## src/rtl/interpol_nx.sv

```systemverilog
// interpol_nx: linear / zero-order-hold interpolator, ratio R = 2**LOG2R.
// A difference accumulator is re-anchored on every input sample, so rounding
// error never carries from one input period into the next.
module interpol_nx #(
  parameter int DW    = 18,
  parameter int LOG2R = 2,
  parameter int ROUND = 0
) (
  input  logic                 clock,
  input  logic                 reset,
  input  logic                 clkenin,
  input  logic                 clkenrx,
  input  logic                 mode,
  input  logic                 clrerr,
  input  logic signed [DW-1:0] xkin,
  output logic signed [DW-1:0] ykout,
  output logic                 yvalid,
  output logic [LOG2R-1:0]     phase,
  output logic                 syncerr
);

  if (LOG2R < 1 || LOG2R > 4) begin : g_bad_log2r
    $error("interpol_nx: LOG2R must be in 1..4");
  end

  localparam int AW     = DW + LOG2R + 1;
  localparam int RND_I  = (ROUND != 0) ? (1 << (LOG2R - 1)) : 0;
  localparam logic signed [AW-1:0]  RND     = AW'(RND_I);
  localparam logic [LOG2R-1:0]      PH_LAST = '1;

  logic signed [DW-1:0] r1, r2;
  logic                 mode_r;
  logic signed [AW-1:0] accum;
  logic signed [DW:0]   diff;
  logic signed [AW-1:0] anchor;
  logic signed [AW-1:0] acc_n;
  logic signed [AW-1:0] acc_rnd;
  logic [LOG2R-1:0]     phase_n;
  logic                 tick;
  logic                 set_err;
  logic                 mode_eff;
  logic signed [DW-1:0] lin_y;
  logic signed [DW-1:0] hold_y;

  assign tick    = clkenrx;
  assign diff    = {r1[DW-1], r1} - {r2[DW-1], r2};
  assign anchor  = AW'(r1) <<< LOG2R;
  assign acc_rnd = acc_n + RND;
  assign lin_y   = DW'(acc_rnd >>> LOG2R);
  // On an input cycle the register update makes r2 equal to the old r1.
  assign hold_y  = clkenin ? r1 : r2;
  // A new mode applies from the first tick of the period it arrives with, so
  // the whole period runs in one mode.
  assign mode_eff = clkenin ? mode : mode_r;

  // Next accumulator, next phase and rate-mismatch detection.
  always_comb begin
    acc_n   = accum;
    phase_n = phase;
    set_err = 1'b0;
    if (clkenin) begin
      acc_n   = anchor;
      phase_n = '0;
      if (!tick) set_err = 1'b1;
    end else if (tick) begin
      if (phase != PH_LAST) begin
        acc_n   = accum + AW'(diff);
        phase_n = phase + 1'b1;
      end else begin
        set_err = 1'b1;
      end
    end
  end

  // Sample history, accumulator, phase, output and sticky error flag.
  always_ff @(posedge clock or negedge reset) begin
    if (!reset) begin
      r1      <= '0;
      r2      <= '0;
      mode_r  <= 1'b0;
      accum   <= '0;
      phase   <= '0;
      ykout   <= '0;
      yvalid  <= 1'b0;
      syncerr <= 1'b0;
    end else begin
      if (clkenin) begin
        r2     <= r1;
        r1     <= xkin;
        mode_r <= mode;
      end
      if (clkenin || tick) begin
        accum <= acc_n;
        phase <= phase_n;
      end
      yvalid <= tick;
      if (tick) ykout <= mode_eff ? hold_y : lin_y;
      if (clrerr)       syncerr <= 1'b0;
      else if (set_err) syncerr <= 1'b1;
    end
  end

endmodule

```

## config.mk

```make
export PLATFORM = asap7
export DESIGN_NAME = interpol_nx
export DESIGN_NICKNAME = d
export VERILOG_FILES = /design/src/rtl/interpol_nx.sv
export SDC_FILE = /design/constraint.sdc
export NUM_CORES = 1
export LEC_CHECK = 0
export BUFFER_PORTS_ARGS = -buffer_cell BUFx4_ASAP7_75t_R
export CAP_MARGIN = 10
export CORE_MARGIN = 1.2
export CORE_UTILIZATION = 65
export CORNER = WC
export DETAILED_ROUTE_END_ITERATION = 8
export PLACE_DENSITY = 0.87
export SETUP_SLACK_MARGIN = 40.0
export SYNTH_ARGS = -nofsm -noshare
export SYNTH_HDL_FRONTEND = slang
export SYNTH_SLANG_ARGS = --single-unit
```

## constraint.sdc

```tcl
# times in ps, capacitances in fF
create_clock -name clock -period 1750 [get_ports clock]
set_clock_uncertainty 10 [all_clocks]
set_input_delay 87.5 -clock clock [delete_from_list [all_inputs] [get_ports clock]]
set_output_delay 87.5 -clock clock [all_outputs]
set_load 5 [all_outputs]
```

==> impl_metrics.py, run 1 <==
metrics = {
    "drt": {
        "wirelength_mm": 1.49,
        "vias": 5304,
        "route.detailed.wl_per_inst_um": 1.99,
        "ant_nets": 0,
        "drc_errors": 0,
        "first_pass_iters": 4,
        "drt-vias-per-instance": 7.12,
        "drt_iter0_markers": 156,
    },
    "grt": {
        "overflow": 0,
        "grt_pass1_vias": 5188,
        "grtUsageTotal_pct": 10.4,
        "grt_max_degree": 52,
        "grt_pass1_wl_mm": 2.46,
    },
    "place": {
        "gpl.final_weighted_congestion": 0.604,
        "portBuffers": 45,
        "place_hpwl_mm": 1.10,
    },
    "power": {
        "sequentialPowerShare_pct": 22.5,
        "intPower_w": 0.000143,
        "power_density_nw_per_um2": 2740,
        "leakage_nw": 762,
        "p_sw_share_pct": 40.9,
        "pwr-share-clk_pct": 11.5,
        "p_sw_w": 0.0000991,
        "ir_drop_mv": 1.31,
        "p_comb_share_pct": 66.0,
    },
    "clock_tree": {
        "cts_root_buf": "BUFx4",
        "clk_latency_ps": 95,
        "clock_sinks": 79,
        "htreeDepth": 3,
        "cts_made_buffers": 9,
        "clk_pin_slew_ps": 39,
        "cts_tree": "built",
        "clockBufferDepth": 2,
        "postCtsSetupBuffers": 0,
    },
    "status": {
        "status": "finished, final reports clean",
    },
    "layout": {
        "layout_common_cells": "79 x DFFASRHQNx1, 79 x TIEHIx1, 60 x INVx1",
        "diodes": 0,
        "syn2layout_area_growth_pct": 12.8,
        "nets": 702,
        "drive_above_1_share_pct": 36.4,
    },
    "worst_setup_path": {
        "worst_path_largest_cell_delay_ps": 161,
        "critPathCaptureType": "flip-flop",
        "arrival_ps": 847,
        "crit_path_start_kind": "flip-flop",
        "cp_slowest_cell": "FAx1",
        "cp_common_cell": "AO21x1",
        "r2r_end": "ykout[17]$_DFFE_PN0P_",
        "r2r_start": "r1[3]$_DFFE_PN0P_",
        "cp_max_fo": 4,
        "rrSetupSlack_ps": 960,
        "path_cells": "FAx1 > OA211x2 > AO221x1 > AO221x1 > AO21x1 > AO21x1 > OA211x2 > XOR2x2 > AO21x1 > AO22x1",
        "required_ps": 1807,
        "path_class": "reg -> reg",
        "reg2reg_depth": 10,
    },
    "floorplan": {
        "die-area_um2": 179,
        "rows": 40,
        "io_pins": 46,
        "die_h_um": 13.4,
        "dieWidth_um": 13.4,
        "design.core.area_um2": 118,
        "start_util_pct": 66.7,
    },
    "min_path": {
        "hp-class": "in -> async",
    },
    "sta": {
        "setup_violations": 0,
        "fmax_mhz": 1270,
        "hold_viol_final": 0,
        "relSlewSlack_pct": 20.7,
        "fin_crit_sh_pct": 45.1,
        "hold_slack_ps": 1.92,
        "rsz0062_at_grt": "false",
        "setup_tns_ps": 0,
        "fin_crit_ps": 790,
        "tightestPinTransition_ps": 254,
        "slew_violations": 0,
    },
    "yosys": {
        "synth_area_um2": 78.6,
        "ys_ff_latch": 79,
        "ys_types": 38,
        "ys.warnings.count": 1,
        "netlist_instances": 551,
        "syn_avg_cell_area_um2": 0.143,
        "ys_seq_area_share_pct": 38.1,
    },
    "job": {
        "cap_violations": 0,
    },
}
==> cell type report <==
type                    instances  area [µm²]
clock buffers                  11        1.30
clock inverters                 5       0.481
well taps                      80        2.33
inverters                      60        2.62
fillers                       579        29.2
multi-input cells             378        43.3
repair buffers                 53        5.18
flip-flops and latches         79        29.9
tie cells                      79        3.46
==> registers in the layout, summed over array words and instances (netlist names) <==
name	flops
phase	2
mode_r	1
r2	18
yvalid	1
r1	18
accum	20
syncerr	1
ykout	18
==> per-layer routing <==
metal	vias to the layer above	track usage (%)	share of wire [%]	wire [µm]
M5	0	2.46	2.2	33
M3	331	22.3	53	784
M4	36	2.63	10	151
M7	-	0	0	0
M6	0	0	0	0
M2	3006	23.3	35	517
M1	1931	-	-	-
==> cells in the mapped netlist, drive strengths merged <==
| library cell | number | area, µm² |
|---|---|---|
| AND5 | 2 | 0.233 |
| AO32 | 1 | 0.117 |
| OA21 | 53 | 5.41 |
| AND2 | 39 | 3.41 |
| OR2 | 11 | 0.962 |
| AOI21 | 7 | 0.816 |
| NAND2 | 37 | 3.24 |
| AO22 | 2 | 0.262 |
| AND4 | 2 | 0.204 |
| XNOR2 | 12 | 1.94 |
| TIEHI | 1 | 0.0437 |
| AOI211 | 5 | 0.875 |
| OA22 | 1 | 0.146 |
| OAI22 | 3 | 0.437 |
| AO211 | 1 | 0.233 |
| OR3 | 19 | 1.66 |
| AOI221 | 3 | 0.612 |
| AO21 | 57 | 5.03 |
| AO31 | 4 | 0.933 |
| AND3 | 6 | 0.525 |
| AO221 | 4 | 0.583 |
| MAJ | 11 | 1.44 |
| DFFASRHQN | 79 | 29.9 |
| NOR2 | 24 | 2.10 |
| INV | 60 | 2.62 |
| XOR2 | 24 | 3.86 |
| OA211 | 9 | 1.05 |
| FA | 18 | 3.67 |
| OAI21 | 12 | 1.40 |
| BUF | 33 | 2.61 |
| OA31 | 7 | 1.53 |
| NAND3 | 4 | 0.642 |
==> repair_timing <==
| item | CTS | global route |
|---|---|---|
| gates resized for setup | 0 | 0 |
| hold buffers | 1 | 0 |
| endpoints found under the setup margin | 0 | 0 |
| endpoints found under the hold margin | 1 | 0 |
==> worst max path at each step <==
stage | start | end | depth (start not counted) | slack [ps]
after floorplan | r1[3]$_DFFE_PN0P_ | ykout[17]$_DFFE_PN0P_ | 10 | 1026
after global placement | r1[3]$_DFFE_PN0P_ | ykout[17]$_DFFE_PN0P_ | 10 | 991
after detailed placement | r1[3]$_DFFE_PN0P_ | ykout[17]$_DFFE_PN0P_ | 10 | 973
after CTS | r2[3]$_DFF_PN0_ | ykout[17]$_DFFE_PN0P_ | 11 | 968
after global routing | r2[3]$_DFF_PN0_ | ykout[17]$_DFFE_PN0P_ | 11 | 943
final | r1[3]$_DFFE_PN0P_ | ykout[17]$_DFFE_PN0P_ | 10 | 960
==> power groups by stage <==
stage / Clock (W) / Sequential [W] / Combinational (W)
6_report: 0.0000278 / 0.0000547 / 0.000160
3_5_place_dp: 0 / 0.0000557 / 0.000158
4_1_cts: 0.0000277 / 0.0000547 / 0.000159
5_1_grt: 0.0000290 / 0.0000551 / 0.000166
2_1_floorplan: 0 / 0.0000546 / 0.000142
3_3_place_gp: 0 / 0.0000556 / 0.000156
==> worst max-delay path, delay by kind of cell (launching register included) <==
family | cells | cell delay, ps
adders and majority gates | 1 | 161
xor gates and xnor gates | 1 | 53
AOI/OAI and AO/OA | 8 | 417
DFF | 1 | 120
==> cell families after synthesis <==
kind of cell | share of synthesized area [%]
buffers and inverters | 6.66
xor gates and xnor gates | 7.39
AOI/OAI and AO/OA | 24.7
DFF | 38.1
and+or+nand+nor | 16.5
other | 0.0557
adders and majority gates | 6.51
==> per-stage QoR <==
| step | util (%) | setup WS (ps) | cells | cell area [µm²] | total power, W |
|---|---|---|---|---|---|
| after floorplan | - | 1026 | 629 | 82.0 | 0.000197 |
| final | 75.2 | 960 | 745 | 88.6 | 0.000243 |
| after detailed placement | 73.7 | 973 | 728 | 86.8 | 0.000214 |
| after global routing | 75.2 | 943 | 745 | 88.6 | 0.000250 |
| after CTS | 75.2 | 968 | 745 | 88.6 | 0.000241 |
| after global placement | 73.7 | 991 | 728 | 86.8 | 0.000212 |
Power figures use the tool's default switching activity.
==> inputs of run 2 (changes only) <==
--- a/config.mk
+++ b/config.mk
@@ -8,10 +8,10 @@
 export BUFFER_PORTS_ARGS = -buffer_cell BUFx4_ASAP7_75t_R
 export CAP_MARGIN = 10
 export CORE_MARGIN = 1.2
-export CORE_UTILIZATION = 65
+export CORE_UTILIZATION = 55
 export CORNER = WC
 export DETAILED_ROUTE_END_ITERATION = 8
-export PLACE_DENSITY = 0.87
+export PLACE_DENSITY = 0.79
 export SETUP_SLACK_MARGIN = 40.0
 export SYNTH_ARGS = -nofsm -noshare
 export SYNTH_HDL_FRONTEND = slang
==> constraint.sdc (replaced) <==
# times in ps, capacitances in fF
create_clock -name clock -period 655 [get_ports clock]
set_clock_uncertainty 10 [all_clocks]
set_input_delay 32.75 -clock clock [delete_from_list [all_inputs] [get_ports clock]]
set_output_delay 32.75 -clock clock [all_outputs]
set_load 5 [all_outputs]
==> run 2 against run 1 <==
The run now ends with negative setup slack unresolved; global-route usage shrank 0.17 points; total power grew to 3.1 times the previous value; worst setup slack lost 990 ps; first-iteration DRC count grew 15%; critical path type unchanged; critical endpoint unchanged; largest power group unchanged.
==> impl_metrics.py, run 2 (synthesized netlist as in run 1, its figures left out) <==
metrics = {
    "floorplan": {
        "rows": 43,
        "design.core.area_um2": 138,
        "dieWidth_um": 14.4,
        "die-area_um2": 206,
        "die_h_um": 14.4,
        "io_pins": 46,
        "start_util_pct": 57.0,
    },
    "layout": {
        "syn2layout_area_growth_pct": 27.0,
        "nFillCells": 674,
        "multi_input_area_um2": 43.6,
        "final_common_cell": "BUFx2",
        "largest_register_ffs": 20,
        "register_area_um2": 29.9,
        "layout_common_cells": "124 x BUFx2, 79 x DFFASRHQNx1, 79 x TIEHIx1",
        "nets": 838,
        "regMostFlops": "accum",
        "drive_above_1_share_pct": 47.6,
        "finalNonFillerCells": 887,
        "diodes": 0,
    },
    "power": {
        "p_sw_w": 0.000283,
        "pwr-share-clk_pct": 10.9,
        "ir_drop_mv": 3.02,
        "sequentialPowerShare_pct": 19.4,
        "leakage_nw": 926,
        "p_comb_share_pct": 69.7,
        "intPower_w": 0.000460,
        "finalPower_w": 0.000743,
        "power_density_nw_per_um2": 7450,
        "p_sw_share_pct": 38.0,
    },
    "clock_tree": {
        "cts_root_buf": "BUFx4",
        "clk_pin_slew_ps": 38,
        "htreeDepth": 3,
        "cts_made_buffers": 9,
        "clock_sinks": 79,
        "clk_latency_ps": 97,
        "clockBufferDepth": 2,
        "cts_tree": "built",
    },
    "grt": {
        "grt_max_degree": 57,
        "grt_pass1_vias": 5646,
        "grt_pass1_wl_mm": 2.74,
        "overflow": 0,
        "grtUsageTotal_pct": 10.3,
    },
    "sta": {
        "slew_violations": 0,
        "fmax_mhz": 1450,
        "fin_crit_sh_pct": 105,
        "hold_viol_final": 0,
        "fin_crit_ps": 689,
        "rsz0062_at_grt": "true",
        "setup_violations": 8,
        "tightestPinTransition_ps": 173,
        "relSlewSlack_pct": 46.1,
        "fin_ws_ps": -33.5,
    },
    "worst_setup_path": {
        "reg2reg_depth": 10,
        "crit_path_start_kind": "flip-flop",
        "critPathCaptureType": "flip-flop",
        "required_ps": 712,
        "cp_max_fo": 4,
        "crit_start": "accum[3]$_DFFE_PN0P_",
        "r2r_end": "ykout[17]$_DFFE_PN0P_",
        "rrSetupSlack_ps": -34,
        "path_class": "reg -> reg",
        "r2r_start": "accum[3]$_DFFE_PN0P_",
        "arrival_ps": 746,
    },
    "drt": {
        "first_pass_iters": 4,
        "route.detailed.wl_per_inst_um": 1.88,
        "drt_iter0_markers": 179,
        "drc_errors": 0,
        "ant_nets": 0,
        "wirelength_mm": 1.67,
        "drt-vias-per-instance": 6.67,
        "vias": 5914,
    },
    "job": {
        "cap_violations": 0,
    },
    "place": {
        "gpl.final_weighted_congestion": 0.593,
        "place_inst": 799,
        "place_hpwl_mm": 1.19,
        "portBuffers": 45,
        "place_ws_ps": -39.2,
    },
    "min_path": {
        "min_delay_path_depth": 2,
        "min_to": "r1[1]$_DFFE_PN0P_",
        "hold_path_startpoint": "clkenin",
        "hp-class": "in -> reg",
    },
    "status": {
        "status": "complete, but fails checks",
        "violations": "negative setup slack",
    },
}
## run 2: cell types whose count changed in the layout (fill, tap and decap cells not counted), sizes merged
cell	change
BUF	+140
INV	-4
## run 2: how the worst max path moves through the flow
stage	end	slack, ps	cells past startpoint
global placement	ykout[17]$_DFFE_PN0P_	-28	11
floorplan	ykout[17]$_DFFE_PN0P_	-64	10
CTS	ykout[17]$_DFFE_PN0P_	-31	10
detailed placement	ykout[17]$_DFFE_PN0P_	-39	11
global route	ykout[17]$_DFFE_PN0P_	-52	10
finish	ykout[17]$_DFFE_PN0P_	-34	10
## run 2: repair_timing
item | 4_1_cts | 5_1_grt
hold endpoints to repair | 84 | 2
setup buffers | 17 | 13
endpoints found under the setup margin | 28 | 30
hold buffers | 41 | 1
pin swaps | 22 | 17
## run 2: layout make-up
class	instances	share of cell area, %
flip-flops and latches	79	30.0
repair buffers	189	15.6
tie cells	79	3.46
inverters	60	2.67
well taps	86	2.51
clock buffers	15	1.93
multi-input cells	378	43.7
clock inverters	1	0.0730
## run 2: stage by stage
step / util (%) / setup TNS [ps] / cell area (µm²) / hold WS (ps)
finish: 72.4 / -142 / 99.8 / 6.60
global route: 72.4 / -352 / 99.8 / 1.71
CTS: 71.5 / -147 / 98.7 / 1.19
detailed placement: 66.7 / -215 / 92.0 / 48.6
global placement: 66.7 / -112 / 92.0 / 47.7
floorplan: - / -434 / 82.1 / -5.50
## run 2: power groups by stage
stage / Clock, W / Sequential, W / Combinational, W
3_3_place_gp: 0 / 0.000146 / 0.000472
3_5_place_dp: 0 / 0.000147 / 0.000477
6_report: 0.0000810 / 0.000144 / 0.000518
2_1_floorplan: 0 / 0.000146 / 0.000382
4_1_cts: 0.0000813 / 0.000144 / 0.000505
5_1_grt: 0.0000856 / 0.000146 / 0.000539
## run 2: critical path, stage by stage (launching register included)
cell	delay [ps]
DFFASRHQNx1	114
FAx1	111
OA211x2	70
AO221x1	49
AO221x1	65
AO21x1	44
AO21x1	31
OA211x2	54
XOR2x2	53
AO21x1	27
AO22x1	31
## run 2: per-layer routing
| layer | GRT usage, % | routed length [µm] | up-vias |
|---|---|---|---|
| M7 | 0 | 0 | - |
| M6 | 0 | 0 | 0 |
| M5 | 3.28 | 55 | 0 |
| M4 | 2.41 | 167 | 42 |
| M3 | 21.9 | 883 | 375 |
| M2 | 22.3 | 564 | 3297 |
| M1 | - | - | 2200 |
==> inputs of run 3 (changes only) <==
--- a/config.mk
+++ b/config.mk
@@ -5,13 +5,14 @@
 export SDC_FILE = /design/constraint.sdc
 export NUM_CORES = 1
 export LEC_CHECK = 0
+export ABC_CLOCK_PERIOD_IN_PS = 655
 export BUFFER_PORTS_ARGS = -buffer_cell BUFx4_ASAP7_75t_R
 export CAP_MARGIN = 10
 export CORE_MARGIN = 1.2
 export CORE_UTILIZATION = 55
 export CORNER = WC
 export DETAILED_ROUTE_END_ITERATION = 8
-export PLACE_DENSITY = 0.79
+export PLACE_DENSITY = 0.76
 export SETUP_SLACK_MARGIN = 40.0
 export SYNTH_ARGS = -nofsm -noshare
 export SYNTH_HDL_FRONTEND = slang
==> run 3 against run 2 <==
The flow still finishes with violations (negative setup slack); combinational power grew 3%; worst hold slack gained 3.3 ps; clock-buffer cell count shrank 3; worst setup slack gained 10 ps; final cell count grew 1.1%; flip-flop and latch count is the same; sequential power is essentially flat; sequential share of layout area shrank 0.24 points; final area grew 0.80%; die area is the same; critical path depth grew 2; critical path type unchanged; critical endpoint unchanged.
==> impl_metrics.py, run 3 (synthesized netlist as in run 1, its figures left out) <==
metrics = {
    "clock_tree": {
        "clockBufferDepth": 2,
        "cts_made_buffers": 9,
        "clk_pin_slew_ps": 39,
        "htreeDepth": 3,
        "cts_tree": "built",
        "cts_root_buf": "BUFx4",
        "clk_latency_ps": 95,
        "clock_sinks": 79,
    },
    "grt": {
        "grt_pass1_vias": 5650,
        "overflow": 0,
        "grt_pass1_wl_mm": 2.71,
        "grtUsageTotal_pct": 10.1,
        "grt_max_degree": 90,
    },
    "floorplan": {
        "die_h_um": 14.4,
        "rows": 43,
        "dieWidth_um": 14.4,
        "io_pins": 46,
        "die-area_um2": 206,
        "design.core.area_um2": 138,
        "start_util_pct": 57.0,
    },
    "worst_setup_path": {
        "crit_path_start_kind": "flip-flop",
        "critPathCaptureType": "flip-flop",
        "arrival_ps": 736,
        "reg2reg_depth": 12,
        "cp_max_fo": 4,
        "path_class": "reg -> reg",
        "required_ps": 713,
    },
    "place": {
        "portBuffers": 45,
        "place_ws_ps": -62.8,
        "place_hpwl_mm": 1.15,
        "gpl.final_weighted_congestion": 0.550,
    },
    "sta": {
        "setup_violations": 7,
        "fmax_mhz": 1470,
        "rsz0062_at_grt": "true",
        "fin_crit_sh_pct": 104,
        "slew_violations": 0,
        "hold_viol_final": 0,
        "tightestPinTransition_ps": 244,
        "fin_ws_ps": -23.4,
        "relSlewSlack_pct": 23.9,
        "hold_slack_ps": 9.94,
        "fin_crit_ps": 678,
    },
    "drt": {
        "drt-vias-per-instance": 6.62,
        "wirelength_mm": 1.66,
        "vias": 5934,
        "route.detailed.wl_per_inst_um": 1.85,
        "routed.top_layer": "M5",
        "m3WireLength_um": 854,
        "m2Wirelength_um": 578,
        "drc_errors": 0,
        "first_pass_iters": 3,
        "ant_nets": 0,
        "drt_iter0_markers": 160,
        "dr_wl_m4_um": 169,
    },
    "job": {
        "cap_violations": 0,
    },
    "layout": {
        "largest_register_ffs": 20,
        "regMostFlops": "accum",
        "utilization_pct": 72.9,
        "nets": 848,
        "drive_above_1_share_pct": 48.7,
        "syn2layout_area_growth_pct": 28.1,
        "diodes": 0,
        "final_common_cell": "BUFx2",
        "layout_common_cells": "125 x BUFx2, 79 x DFFASRHQNx1, 79 x TIEHIx1",
    },
    "power": {
        "leakage_nw": 942,
        "power_density_nw_per_um2": 7440,
        "ir_drop_mv": 3.03,
    },
    "status": {
        "violations": "negative setup slack",
        "status": "complete, but fails checks",
    },
    "min_path": {
        "hp-class": "in -> reg",
        "min_delay_path_depth": 3,
    },
}
## run 3: cell type report
class	instances	area, µm²
fill	698	37.3
clock buffer	12	1.37
sequential	79	29.9
inverter	60	2.71
multi-input combinational	378	43.7
tie	79	3.46
timing repair buffer	199	16.6
tap	86	2.51
clock inverter	4	0.335
## run 3: what timing repair did
action	4_1_cts	5_1_grt
endpoints found under the hold margin	82	0
endpoints found under the setup margin	30	31
setup buffers	19	19
hold buffers	40	0
pin swaps	25	22
## run 3: final timing paths
check / slack (ps) / from / end
min in group asynchronous: 17 / reset / r2[13]$_DFF_PN0_
setup reg to reg: -23 / r2[15]$_DFF_PN0_ / ykout[17]$_DFFE_PN0P_
setup / recovery: -23 / r2[15]$_DFF_PN0_ / ykout[17]$_DFFE_PN0P_
hold / removal: 10 / clkenrx / ykout[16]$_DFFE_PN0P_
max in group asynchronous: 563 / reset / ykout[2]$_DFFE_PN0P_
hold reg to reg: 73 / ykout[8]$_DFFE_PN0P_ / ykout[8]$_DFFE_PN0P_
## run 3: worst max-delay path, cell delays in order (launching register included)
cell	delay, ps
DFFASRHQNx1	102
INVx2	26
FAx1	94
BUFx3	47
AO31x2	39
AO21x1	32
AO22x1	48
AND4x1	55
AOI221x1	22
OA211x2	64
XOR2x2	52
AO21x1	27
AO22x1	31
## run 3: power breakdown
part           leakage, nW  internal (W)  switching [W]  total [W]
clock                 28.6     0.0000319      0.0000399  0.0000718
combinational          719      0.000300       0.000232   0.000533
sequential             194      0.000127      0.0000168   0.000144
## run 3: stage by stage
step                      std cells  total power [W]  instance area, µm²  setup TNS, ps
after global placement          803         0.000619                92.3           -255
after floorplan                 629         0.000527                82.1           -434
after detailed placement        803         0.000623                92.3           -461
after CTS                       878         0.000724                98.8          -74.7
after global routing            897         0.000777                 101           -418
final                           897         0.000749                 101          -85.0
## run 3: per-layer routing
metal	global-route usage, %	vias to the layer above
M1	-	2220
M2	22.7	3301
M3	21.3	366
M4	1.82	47
M5	3.30	0
M6	0	0
M7	0	-
